## config.mk

```make
export PLATFORM = ihp-sg13g2
export DESIGN_NAME = pmi_fifo_sc
export DESIGN_NICKNAME = d
export VERILOG_FILES = /design/src/rtl/pmi_fifo_pkg.sv /design/src/rtl/pmi_fifo_mem.sv /design/src/rtl/pmi_fifo_sc.sv
export SDC_FILE = /design/constraint.sdc
export NUM_CORES = 1
export LEC_CHECK = 0
export ABC_AREA = 0
export BUFFER_PORTS_ARGS = -buffer_cell sg13g2_buf_4
export CAP_MARGIN = 20
export CORE_ASPECT_RATIO = 1.2
export CORE_MARGIN = 25
export CORE_UTILIZATION = 55
export DETAILED_ROUTE_END_ITERATION = 8
export PLACE_DENSITY = 0.75
export SETUP_SLACK_MARGIN = 0.1
export SLEW_MARGIN = 40
export SYNTH_ARGS = -nofsm -noshare
export SYNTH_HDL_FRONTEND = slang
export SYNTH_SLANG_ARGS = --single-unit
```

## constraint.sdc

```tcl
create_clock -name Clock -period 1.3 [get_ports Clock]
set_input_delay 0.195 -clock Clock [delete_from_list [all_inputs] [get_ports Clock]]
set_output_delay 0.195 -clock Clock [all_outputs]
set_load 0.01 [all_outputs]
```

## src/rtl/pmi_fifo_pkg.sv

```systemverilog
// pmi_fifo_pkg: shared helpers, regmode names and parameter checks
// for the pmi_fifo_sc single-clock FIFO (optional: PMI_FIFO_ERR_FLAGS_EN).
`ifndef PMI_FIFO_PKG_SV
`define PMI_FIFO_PKG_SV

`define PMI_FIFO_CHECK(lbl, cond) \
  if (!(cond)) begin : lbl \
    $error("pmi_fifo_sc: illegal parameter combination"); \
  end

package pmi_fifo_pkg;

  localparam string PMI_REG   = "reg";
  localparam string PMI_NOREG = "noreg";

  function automatic int clog2(input int n);
    int r;
    r = 0;
    while ((1 << r) < n) r++;
    return r;
  endfunction

endpackage

`endif

```

## src/rtl/pmi_fifo_mem.sv

```systemverilog
// pmi_fifo_mem: simple dual-port inferred RAM, registered read,
// optional second output register for read latency 2.
module pmi_fifo_mem
  import pmi_fifo_pkg::*;
#(
  parameter int    DW      = 8,
  parameter int    DEPTH   = 16,
  parameter int    AW      = 4,
  parameter string REGMODE = PMI_NOREG
) (
  input  logic          clk,
  input  logic          rst_n,
  input  logic          we,
  input  logic [AW-1:0] waddr,
  input  logic [DW-1:0] wdata,
  input  logic          re,
  input  logic [AW-1:0] raddr,
  output logic [DW-1:0] q
);

  logic [DW-1:0] mem [DEPTH];
  logic [DW-1:0] rd_d, rd_q;

  // Storage is left unreset so it maps onto block RAM.
  always_ff @(posedge clk) begin
    if (we) mem[waddr] <= wdata;
  end

  always_comb begin
    rd_d = rd_q;
    if (re) rd_d = mem[raddr];
  end

  always_ff @(posedge clk or negedge rst_n) begin
    if (!rst_n) rd_q <= '0;
    else        rd_q <= rd_d;
  end

  if (REGMODE == PMI_REG) begin : g_reg
    logic          vld_d, vld_q;
    logic [DW-1:0] out_d, out_q;

    always_comb begin
      vld_d = re;
      out_d = out_q;
      if (vld_q) out_d = rd_q;
    end

    always_ff @(posedge clk or negedge rst_n) begin
      if (!rst_n) begin
        vld_q <= 1'b0;
        out_q <= '0;
      end else begin
        vld_q <= vld_d;
        out_q <= out_d;
      end
    end

    assign q = out_q;
  end else begin : g_noreg
    assign q = rd_q;
  end

endmodule

```

## src/rtl/pmi_fifo_sc.sv

```systemverilog
// pmi_fifo_sc: single-clock FIFO with count and registered flags.
// Define PMI_FIFO_ERR_FLAGS_EN for sticky Overflow/Underflow + ClrErr.
module pmi_fifo_sc
  import pmi_fifo_pkg::*;
#(
  parameter int    pmi_data_width        = 8,
  parameter int    pmi_data_depth        = 16,
  parameter int    pmi_addr_width        = 4,
  parameter int    pmi_almost_full_flag  = 12,
  parameter int    pmi_almost_empty_flag = 2,
  parameter string pmi_regmode           = PMI_NOREG
) (
  input  logic                      Clock,
  input  logic                      Reset_n,
  input  logic [pmi_data_width-1:0] Data,
  input  logic                      WrEn,
  input  logic                      RdEn,
  output logic [pmi_data_width-1:0] Q,
  output logic [pmi_addr_width:0]   Count,
  output logic                      Empty,
  output logic                      Full,
  output logic                      AlmostEmpty,
  output logic                      AlmostFull
`ifdef PMI_FIFO_ERR_FLAGS_EN
  ,
  input  logic                      ClrErr,
  output logic                      Overflow,
  output logic                      Underflow
`endif
);

  localparam int AW = pmi_addr_width;

  `PMI_FIFO_CHECK(g_chk_dw,
    (pmi_data_width >= 1) && (pmi_data_width <= 72))
  `PMI_FIFO_CHECK(g_chk_depth,
    (pmi_data_depth >= 2) && (clog2(pmi_data_depth) <= AW))
  `PMI_FIFO_CHECK(g_chk_af,
    (pmi_almost_full_flag >= 1) &&
    (pmi_almost_full_flag <= pmi_data_depth))
  `PMI_FIFO_CHECK(g_chk_ae,
    (pmi_almost_empty_flag >= 0) &&
    (pmi_almost_empty_flag < pmi_data_depth))
  `PMI_FIFO_CHECK(g_chk_mode,
    (pmi_regmode == PMI_REG) || (pmi_regmode == PMI_NOREG))

  localparam logic [AW-1:0] LAST  = AW'(pmi_data_depth - 1);
  localparam logic [AW:0]   DEPTH = (AW+1)'(pmi_data_depth);
  localparam logic [AW:0]   AF_TH = (AW+1)'(pmi_almost_full_flag);
  localparam logic [AW:0]   AE_TH = (AW+1)'(pmi_almost_empty_flag);

  logic          wr_ok, rd_ok;
  logic [AW-1:0] wr_ptr_d, wr_ptr_q;
  logic [AW-1:0] rd_ptr_d, rd_ptr_q;
  logic [AW:0]   count_d, count_q;
  logic          empty_d, empty_q;
  logic          full_d, full_q;
  logic          ae_d, ae_q;
  logic          af_d, af_q;

  always_comb begin
    wr_ok    = WrEn & ~full_q;
    rd_ok    = RdEn & ~empty_q;
    wr_ptr_d = wr_ptr_q;
    rd_ptr_d = rd_ptr_q;
    count_d  = count_q;
    if (wr_ok) wr_ptr_d = (wr_ptr_q == LAST) ? '0 : wr_ptr_q + 1'b1;
    if (rd_ok) rd_ptr_d = (rd_ptr_q == LAST) ? '0 : rd_ptr_q + 1'b1;
    unique case ({wr_ok, rd_ok})
      2'b10:   count_d = count_q + 1'b1;
      2'b01:   count_d = count_q - 1'b1;
      default: count_d = count_q;
    endcase
    // Flags follow the next count so they move on the same edge.
    empty_d = (count_d == '0);
    full_d  = (count_d == DEPTH);
    ae_d    = (count_d <= AE_TH);
    af_d    = (count_d >= AF_TH);
  end

  always_ff @(posedge Clock or negedge Reset_n) begin
    if (!Reset_n) begin
      wr_ptr_q <= '0;
      rd_ptr_q <= '0;
      count_q  <= '0;
      empty_q  <= 1'b1;
      full_q   <= 1'b0;
      ae_q     <= 1'b1;
      af_q     <= 1'b0;
    end else begin
      wr_ptr_q <= wr_ptr_d;
      rd_ptr_q <= rd_ptr_d;
      count_q  <= count_d;
      empty_q  <= empty_d;
      full_q   <= full_d;
      ae_q     <= ae_d;
      af_q     <= af_d;
    end
  end

  pmi_fifo_mem #(
    .DW      (pmi_data_width),
    .DEPTH   (pmi_data_depth),
    .AW      (AW),
    .REGMODE (pmi_regmode)
  ) u_mem (
    .clk   (Clock),
    .rst_n (Reset_n),
    .we    (wr_ok),
    .waddr (wr_ptr_q),
    .wdata (Data),
    .re    (rd_ok),
    .raddr (rd_ptr_q),
    .q     (Q)
  );

  assign Count       = count_q;
  assign Empty       = empty_q;
  assign Full        = full_q;
  assign AlmostEmpty = ae_q;
  assign AlmostFull  = af_q;

`ifdef PMI_FIFO_ERR_FLAGS_EN
  logic ovf_d, ovf_q;
  logic udf_d, udf_q;

  // A new error in the clear cycle keeps the flag set.
  always_comb begin
    ovf_d = (ovf_q & ~ClrErr) | (WrEn & full_q);
    udf_d = (udf_q & ~ClrErr) | (RdEn & empty_q);
  end

  always_ff @(posedge Clock or negedge Reset_n) begin
    if (!Reset_n) begin
      ovf_q <= 1'b0;
      udf_q <= 1'b0;
    end else begin
      ovf_q <= ovf_d;
      udf_q <= udf_d;
    end
  end

  assign Overflow  = ovf_q;
  assign Underflow = udf_q;
`endif

endmodule

```

==> results of run 1 <==
critical path: stages (launching register included):
cell and delay (ns):
dfrbpq_2 0.19, nor2b_2 0.12, buf_2 0.12, buf_8 0.07, and4_2 0.20, a22oi_1 0.09, xnor2_1 0.16, and2_1 0.12
cell usage in the layout (no fill, tap or decap), types with 5 or more instances in the layout:
| cell | n |
|---|---|
| and2_1 | 6 |
| inv_1 | 11 |
| nor2b_1 | 5 |
| buf_2 | 16 |
| dfrbpq_1 | 151 |
| nand2_1 | 20 |
| nor2_2 | 5 |
| o21ai_1 | 14 |
| xnor2_1 | 11 |
| buf_4 | 38 |
| buf_1 | 55 |
| mux2_1 | 161 |
| buf_8 | 46 |
| buf_16 | 16 |
| mux4_1 | 18 |
| a22oi_1 | 5 |
| nor3_1 | 6 |
| nand2b_1 | 24 |
| a21oi_1 | 14 |
| tiehi | 128 |
| nor2_1 | 14 |
| nand3_1 | 13 |
per-layer routing:
| layer | GRT usage | up-vias | share of wire |
|---|---|---|---|
| Metal2 | 0.195 | 2233 | 0.54 |
| Metal1 | - | 2457 | - |
| Metal5 | 0 | - | 0 |
| Metal3 | 0.120 | 102 | 0.43 |
| Metal4 | 0.000317 | 2 | 0.027 |
metrics by stage:
stage	util	setup slack (ns)	cell area [um2]	instances	TNS (ns)
final	0.707	0.111	16500	800	0
after global routing	0.707	0.0574	16500	800	0
after CTS	0.696	0.102	16300	786	0
after detailed placement	0.629	-0.144	14700	729	-0.355
after global placement	0.629	0.0101	14700	728	0
after floorplan	-	0.233	14100	680	0
flip-flops by register name, summed over array words and instances, names as in the netlist:
| name | flops |
|---|---|
| u_mem.mem | 128 |
| u_mem.q | 8 |
| Count | 5 |
| rd_ptr_q | 4 |
| wr_ptr_q | 4 |
| AlmostEmpty | 1 |
| AlmostFull | 1 |
| Empty | 1 |
| Full | 1 |
what timing repair did:
item                                    in CTS  in global routing
pin swaps                                    1                  4
gates cloned                                 0                  0
hold endpoints to repair                     0                  1
endpoints found under the setup margin       5                101
gates resized for setup                      4                 27
hold buffers                                 0                  1
setup buffers                                1                 13
cells by family (layout without fill, tap and decap cells):
family / Yosys count / in the layout / share of synthesized area
other cells: 1 / 128 / 0.000551
flops: 153 / 153 / 0.569
xor+xnor: 12 / 12 / 0.0132
compound gates: 36 / 36 / 0.0255
buf+inv: 63 / 183 / 0.0431
mux: 179 / 179 / 0.274
simple gates: 109 / 109 / 0.0740
power by group through the flow:
stage | logic, uW | registers, uW | clock network [uW]
4_1_cts | 5360 | 10400 | 5290
3_5_place_dp | 5270 | 10400 | 0
2_1_floorplan | 4040 | 10000 | 0
6_report | 5510 | 10400 | 5270
3_3_place_gp | 5140 | 10400 | 0
5_1_grt | 5920 | 10600 | 5530
final cells by class:
class / count / area (um2) / share of cell area
sequential: 153 / 7500 / 0.453
tie: 128 / 929 / 0.0562
multi-input combinational: 336 / 5130 / 0.310
clock buffer: 49 / 1500 / 0.0909
inverter: 4 / 21.8 / 0.00132
timing repair buffer: 123 / 1420 / 0.0858
clock inverter: 7 / 38.1 / 0.00230
worst min-delay path by stage:
stage	to	slack (ns)
6_report	u_mem.mem[8][2]$_DFFE_PP_	0.04
3_5_place_dp	u_mem.q[3]$_DFFE_PN0P_	0.30
3_3_place_gp	u_mem.q[4]$_DFFE_PN0P_	0.30
5_1_grt	u_mem.mem[8][2]$_DFFE_PP_	0.02
4_1_cts	u_mem.q[7]$_DFFE_PN0P_	0.01
2_1_floorplan	AlmostEmpty$_DFF_PN1_	0.29
==> impl_metrics.py, run 1 <==
metrics = {
    "run_status": {
        "status": "finished with violations",
        "violations": "fanout limit",
    },
    "final_layout": {
        "syn2layout_area_growth_pct": 25.7,
        "fillers": 969,
        "diodes": 0,
        "fin_nets": 807,
        "drive_gt1_frac": 0.164,
    },
    "global_routing": {
        "grt_overflow_total": 0,
        "grt_pass1_wl_um": 36300,
        "first_global_vias": 5007,
        "grt_max_degree": 17,
        "grt_util_all_layers": 0.0767,
        "antenna_found_initial": 0,
    },
    "sta": {
        "fmax_mhz": 841,
        "final_max_slew_viol_count": 0,
        "finalClockSkew_ns": 0.00470,
        "slew-limit-headroom": 0.887,
        "hold_viol": 0,
        "min_period_over_period": 0.914,
        "fanout_violations": 1,
        "fin_crit_ns": 1.19,
        "finalSetupViolCount": 0,
        "tightest_slew_ns": 0.284,
        "rsz0062_at_grt": "yes",
        "hold_slack_ns": 0.0404,
    },
    "synth": {
        "yosysTopAreaCellShare": 0.569,
        "synth.most_common_cell": "mux2_1",
        "synth_common_cells": "mux2_1, dfrbpq_1, buf_1, nand2b_1, buf_2",
        "ys_warn_count": 1,
        "synth_top_cell_by_area": "dfrbpq_1",
        "netlist_top_cells_area": "dfrbpq_1, mux2_1, mux4_1, nand2b_1, buf_2",
        "synth.distinct_cells": 29,
        "post_synth_instance_area_mm2": 0.0132,
        "ys_seq_area_frac": 0.569,
        "syn_avg_cell_area_um2": 23.8,
        "synthFlopType": "dfrbpq_1",
        "syn_inst": 553,
        "yosys_register_bits": 153,
    },
    "die": {
        "die_w_um": 191,
        "die_h_um": 219,
        "core_area_mm2": 0.0234,
        "die_area_mm2": 0.0420,
        "io_pins": 29,
        "rows": 44,
        "initial_core_util": 0.563,
        "taps": 0,
    },
    "placed_design": {
        "gp_congestion": 0.500,
        "dp_hpwl_um": 17100,
        "port_buffers": 28,
    },
    "power": {
        "p_sw_frac": 0.222,
        "sequentialPowerShare": 0.491,
        "power.internal_uw": 16500,
        "power_density_mw_per_mm2": 1280,
        "total_leakage_power_uw": 0.568,
        "p_total_uw": 21200,
        "p_comb_frac": 0.260,
        "vdd_drop_max_uv": 27300,
        "switchingPower_uw": 4700,
        "p_clk_frac": 0.249,
    },
    "routing": {
        "vias": 4794,
        "drc_errors": 0,
        "wl_metal2_um": 13000,
        "drtIter0Drc": 240,
        "ant_nets": 0,
        "viasPerCell": 5.99,
        "wl_per_cell_um": 29.8,
        "dr.pass1.iters": 4,
        "routed-wl-metal3_um": 10200,
        "metal4_length_um": 640,
        "drt_wl_total_um": 23800,
    },
    "critical_path": {
        "regToRegStartpoint": "Full$_DFF_PN0_",
        "worstSetupStartpointType": "flip-flop",
        "worst_ep_arrival_time_ns": 1.44,
        "timing.rr.end": "Full$_DFF_PN0_",
        "required_ns": 1.55,
        "worstSetupEndpointType": "flip-flop",
        "r2r_slack_ns": 0.11,
        "r2r_cells": 7,
        "critPathKind": "reg2reg",
        "setup.worst_path.start": "Full$_DFF_PN0_",
        "endpoint": "Full$_DFF_PN0_",
        "path_max_fanout": 7,
    },
    "clock_tree": {
        "clkSinkCount": 153,
        "cts_buffer_depth": 3,
        "cts_tree": "built",
        "cts-root-buf": "buf_8",
        "insertion_delay_ns": 0.37,
        "cts-htree-levels": 5,
        "cts_buffers": 49,
        "path_clk_slew_ns": 0.03,
    },
    "hold_path": {
        "min_from": "Data[2]",
        "min_path_cells": 2,
        "hp-class": "in2reg",
    },
    "run": {
        "drv_cap": 0,
    },
}
No activity file was read; power rests on OpenSTA's default activity.
==> inputs of run 2 (changes only) <==
==> constraint.sdc (replaced) <==
create_clock -name Clock -period 1.3 [get_ports Clock]
set_input_delay 0.13 -clock Clock [delete_from_list [all_inputs] [get_ports Clock]]
set_output_delay 0.13 -clock Clock [all_outputs]
set_load 0.01 [all_outputs]
==> impl_metrics.py, run 2 (synthesis gave the netlist of run 1 again) <==
metrics = {
    "final_layout": {
        "regArea_mm2": 0.00750,
        "largest_reg_flops": 128,
        "fin_area_mm2": 0.0165,
        "utilization": 0.705,
        "diodes": 0,
        "fillers": 967,
        "drive_gt1_frac": 0.159,
        "multi_input_area_mm2": 0.00511,
        "regMostFlops": "u_mem.mem",
        "syn2layout_area_growth_pct": 25.3,
        "final_cell_mix": "mux2_1, dfrbpq_1, tiehi",
        "fin_nets": 801,
        "layout_commonest_cell": "mux2_1",
    },
    "critical_path": {
        "worstSetupEndpointType": "flip-flop",
        "timing.rr.end": "Full$_DFF_PN0_",
        "worstSetupStartpointType": "flip-flop",
        "worst_ep_arrival_time_ns": 1.43,
        "r2r_slack_ns": 0.11,
        "path_max_fanout": 7,
        "critPathKind": "reg2reg",
        "regToRegStartpoint": "Full$_DFF_PN0_",
        "setup.worst_path.start": "Full$_DFF_PN0_",
        "r2r_cells": 7,
        "required_ns": 1.55,
    },
    "clock_tree": {
        "cts_tree": "built",
        "path_clk_slew_ns": 0.03,
        "cts-root-buf": "buf_8",
        "insertion_delay_ns": 0.37,
        "cts-htree-levels": 5,
        "cts_buffers": 49,
        "clkSinkCount": 153,
        "cts_buffer_depth": 3,
    },
    "placed_design": {
        "dp_hpwl_um": 16300,
        "gp_congestion": 0.512,
        "port_buffers": 28,
        "postPlaceCellArea_mm2": 0.0146,
    },
    "sta": {
        "fanout_violations": 1,
        "final_max_slew_viol_count": 0,
        "tightest_slew_ns": 0.376,
        "rsz0062_at_grt": "yes",
        "finalClockSkew_ns": 0.00656,
        "hold_viol": 0,
        "slew-limit-headroom": 0.850,
        "finalSetupViolCount": 0,
        "fmax_mhz": 842,
        "fin_crit_ns": 1.19,
        "min_period_over_period": 0.914,
    },
    "run": {
        "drv_cap": 0,
    },
    "global_routing": {
        "grt_util_all_layers": 0.0746,
        "antenna_found_initial": 0,
        "grt_overflow_total": 0,
        "first_global_vias": 4982,
        "grt_pass1_wl_um": 35400,
        "grt_max_degree": 17,
    },
    "run_status": {
        "status": "finished with violations",
        "violations": "fanout limit",
    },
    "power": {
        "p_total_uw": 21000,
        "total_leakage_power_uw": 0.574,
        "power_density_mw_per_mm2": 1270,
        "vdd_drop_max_uv": 10600,
    },
    "hold_path": {
        "hp-class": "in2reg",
        "holdPathEnd": "wr_ptr_q[1]$_DFFE_PN0P_",
        "min_from": "WrEn",
        "min_path_cells": 4,
    },
    "routing": {
        "ant_nets": 0,
        "drtIter0Drc": 220,
        "drt_wl_total_um": 22900,
        "viasPerCell": 5.92,
        "vias": 4701,
        "wl_per_cell_um": 28.9,
        "drc_errors": 0,
        "dr.pass1.iters": 4,
    },
    "die": {
        "core_area_mm2": 0.0234,
        "io_pins": 29,
        "die_h_um": 219,
        "die_w_um": 191,
        "rows": 44,
        "taps": 0,
        "initial_core_util": 0.563,
        "die_area_mm2": 0.0420,
    },
}
## run 2: cell types whose count changed in the layout (fill, tap and decap cells not counted), sizes merged
cell,previous run,this run
buf,171,159
dlygate4sd3,1,7
## run 2: worst max-delay path: stages (launching register included)
cell,delay (ns)
dfrbpq_1,0.21
nor2b_2,0.09
buf_2,0.10
buf_1,0.09
nor4_2,0.15
a22oi_1,0.13
xnor2_1,0.17
and2_1,0.13
## run 2: worst max-delay path by stage
stage / to / slack (ns)
after global routing: Full$_DFF_PN0_ / 0.03
final: Full$_DFF_PN0_ / 0.11
after global placement: u_mem.mem[6][6]$_DFFE_PP_ / -0.05
after CTS: u_mem.q[6]$_DFFE_PN0P_ / 0.10
after floorplan: u_mem.q[1]$_DFFE_PN0P_ / 0.24
after detailed placement: u_mem.mem[6][0]$_DFFE_PP_ / -0.04
## run 2: layer usage
layer | routed length [um] | GRT usage
Metal2 | 12500 | 0.188
Metal3 | 9920 | 0.118
Metal4 | 514 | 0
Metal5 | 2 | 0
## run 2: repair_timing
item / in CTS / in global routing
gates cloned: 0 / 0
hold endpoints to repair: 22 / 0
setup endpoints to repair: 19 / 110
resized for setup: 4 / 28
hold buffers: 7 / 0
setup buffers: 3 / 4
pin swaps: 3 / 3
## run 2: area by class of cell
type | count | share of cell area
clock buffer | 49 | 0.0912
clock inverter | 7 | 0.00231
inverter | 4 | 0.00132
multi-input combinational | 336 | 0.310
sequential | 153 | 0.455
tie | 128 | 0.0563
timing repair buffer | 117 | 0.0842
## run 2: through the flow
stage / std cells / setup slack (ns) / hold WS, ns / TNS (ns)
after global routing: 794 / 0.0331 / 0.0531 / 0
after detailed placement: 724 / -0.0421 / 0.298 / -0.174
after CTS: 790 / 0.102 / 0.0176 / 0
final: 794 / 0.112 / 0.0636 / 0
after global placement: 724 / -0.0489 / 0.298 / -0.236
after floorplan: 680 / 0.237 / 0.227 / 0
## run 2: power breakdown
group / switching [uW] / total [uW] / internal, uW
clock: 1590 / 5250 / 3660
sequential: 953 / 10400 / 9450
combinational: 2040 / 5340 / 3290
total: 4590 / 21000 / 16400
==> inputs of run 3 (changes only) <==
RECOVER_POWER = 100   (was not set)
==> impl_metrics.py, run 3 (synthesis gave the netlist of run 1 again) <==
metrics = {
    "run_status": {
        "status": "finished with violations",
        "violations": "fanout limit",
    },
    "final_layout": {
        "fin_nets": 801,
        "final_cells": 794,
        "largest_reg_flops": 128,
        "multi_input_area_mm2": 0.00511,
        "drive_gt1_frac": 0.120,
        "fillers": 998,
        "diodes": 0,
        "layout_commonest_cell": "mux2_1",
        "fin_area_mm2": 0.0163,
        "syn2layout_area_growth_pct": 24.1,
        "regMostFlops": "u_mem.mem",
        "final_cell_mix": "mux2_1, dfrbpq_1, tiehi",
        "regArea_mm2": 0.00750,
    },
    "sta": {
        "slew-limit-headroom": 0.864,
        "rsz0062_at_grt": "yes",
        "finalSetupViolCount": 0,
        "fanout_violations": 1,
        "tightest_slew_ns": 0.341,
        "hold_viol": 0,
        "fmax_mhz": 837,
        "fin_crit_ns": 1.19,
        "hold_slack_ns": 0.0493,
        "min_period_over_period": 0.919,
        "final_max_slew_viol_count": 0,
        "fin_ws_ns": 0.106,
        "finalClockSkew_ns": 0.0159,
    },
    "clock_tree": {
        "insertion_delay_ns": 0.37,
        "cts-root-buf": "buf_8",
        "cts_buffers": 49,
        "cts-htree-levels": 5,
        "clkSinkCount": 153,
        "cts_buffer_depth": 3,
        "path_clk_slew_ns": 0.03,
        "cts_tree": "built",
    },
    "die": {
        "die_h_um": 219,
        "initial_core_util": 0.563,
        "core_area_mm2": 0.0234,
        "die_area_mm2": 0.0420,
        "die_w_um": 191,
        "taps": 0,
        "rows": 44,
        "io_pins": 29,
    },
    "critical_path": {
        "critPathKind": "reg2reg",
        "r2r_slack_ns": 0.11,
        "path_max_fanout": 8,
        "worstSetupStartpointType": "flip-flop",
        "worst_ep_arrival_time_ns": 1.44,
        "worstSetupEndpointType": "flip-flop",
        "required_ns": 1.55,
    },
    "global_routing": {
        "antenna_found_initial": 0,
        "grt_overflow_total": 0,
        "grt_max_degree": 17,
        "grt_pass1_wl_um": 35400,
        "grt_util_all_layers": 0.0746,
        "first_global_vias": 4982,
    },
    "routing": {
        "drt_wl_total_um": 22900,
        "ant_nets": 0,
        "dr.pass1.iters": 4,
        "viasPerCell": 5.86,
        "drc_errors": 0,
        "drtIter0Drc": 187,
        "vias": 4654,
        "wl_per_cell_um": 28.8,
    },
    "power": {
        "power.internal_uw": 16200,
        "p_total_uw": 20800,
        "total_leakage_power_uw": 0.574,
        "p_comb_frac": 0.248,
        "power_density_mw_per_mm2": 1270,
        "p_sw_frac": 0.219,
        "p_clk_frac": 0.252,
        "sequentialPowerShare": 0.499,
        "vdd_drop_max_uv": 10600,
        "switchingPower_uw": 4550,
    },
    "hold_path": {
        "hp-class": "in2reg",
    },
    "placed_design": {
        "gp_congestion": 0.512,
        "dp.cells": 724,
        "dp_hpwl_um": 16300,
        "postPlaceCellArea_mm2": 0.0146,
        "port_buffers": 28,
        "post-place-ws_ns": -0.0421,
    },
    "run": {
        "drv_cap": 0,
    },
}
## run 3: worst paths after layout
path                                         start                 endpoint  cells after the start
setup / recovery           rd_ptr_q[0]$_DFFE_PN0P_   u_mem.q[4]$_DFFE_PN0P_                      7
hold / removal                                WrEn  wr_ptr_q[1]$_DFFE_PN0P_                      4
setup reg to reg           rd_ptr_q[0]$_DFFE_PN0P_   u_mem.q[4]$_DFFE_PN0P_                      7
hold reg to reg             u_mem.q[0]$_DFFE_PN0P_   u_mem.q[0]$_DFFE_PN0P_                      2
max in group asynchronous                  Reset_n  rd_ptr_q[3]$_DFFE_PN0P_                      3
min in group asynchronous                  Reset_n   u_mem.q[5]$_DFFE_PN0P_                      2
## run 3: per-layer routing
layer	share of wire	up-vias	track usage	routed length, um
Metal1	-	2433	-	-
Metal2	0.54	2133	0.188	12500
Metal3	0.43	82	0.118	9830
Metal4	0.025	6	0	564
Metal5	0.0016	-	0	36
## run 3: worst max-delay path: stages, from the launching register on
cell and delay, ns:
dfrbpq_2 0.20, buf_8 0.09, buf_2 0.16, mux4_1 0.26, nand2_1 0.05, a21oi_1 0.12
a21oi_1 0.11, a21oi_1 0.08
## run 3: per-stage QoR
| stage | utilization | TNS (ns) |
|---|---|---|
| 6_report | 0.698 | 0 |
| 4_1_cts | 0.698 | 0 |
| 3_3_place_gp | 0.625 | -0.236 |
| 5_1_grt | 0.698 | 0 |
| 3_5_place_dp | 0.625 | -0.174 |
| 2_1_floorplan | - | 0 |
## run 3: what timing repair did
item                       in CTS  in global routing
hold endpoints to repair       22                  0
pin swaps                       3                  3
cloned                          0                  0
gates resized for setup         4                 28
hold buffers                    7                  0
setup endpoints to repair      19                110
setup buffers                   3                  4
## run 3: final cells by class
type / instances / area share
multi-input combinational: 336 / 0.313
inverter: 4 / 0.00133
timing repair buffer: 117 / 0.0754
sequential: 153 / 0.459
tie: 128 / 0.0569
clock buffer: 49 / 0.0921
clock inverter: 7 / 0.00233
## run 3: power groups by stage
stage / registers [uW] / logic [uW] / clock network (uW)
after floorplan: 10000 / 4040 / 0
after global placement: 10300 / 5050 / 0
after detailed placement: 10400 / 5130 / 0
after CTS: 10400 / 5240 / 5280
after global routing: 10600 / 5560 / 5510
final: 10400 / 5160 / 5250
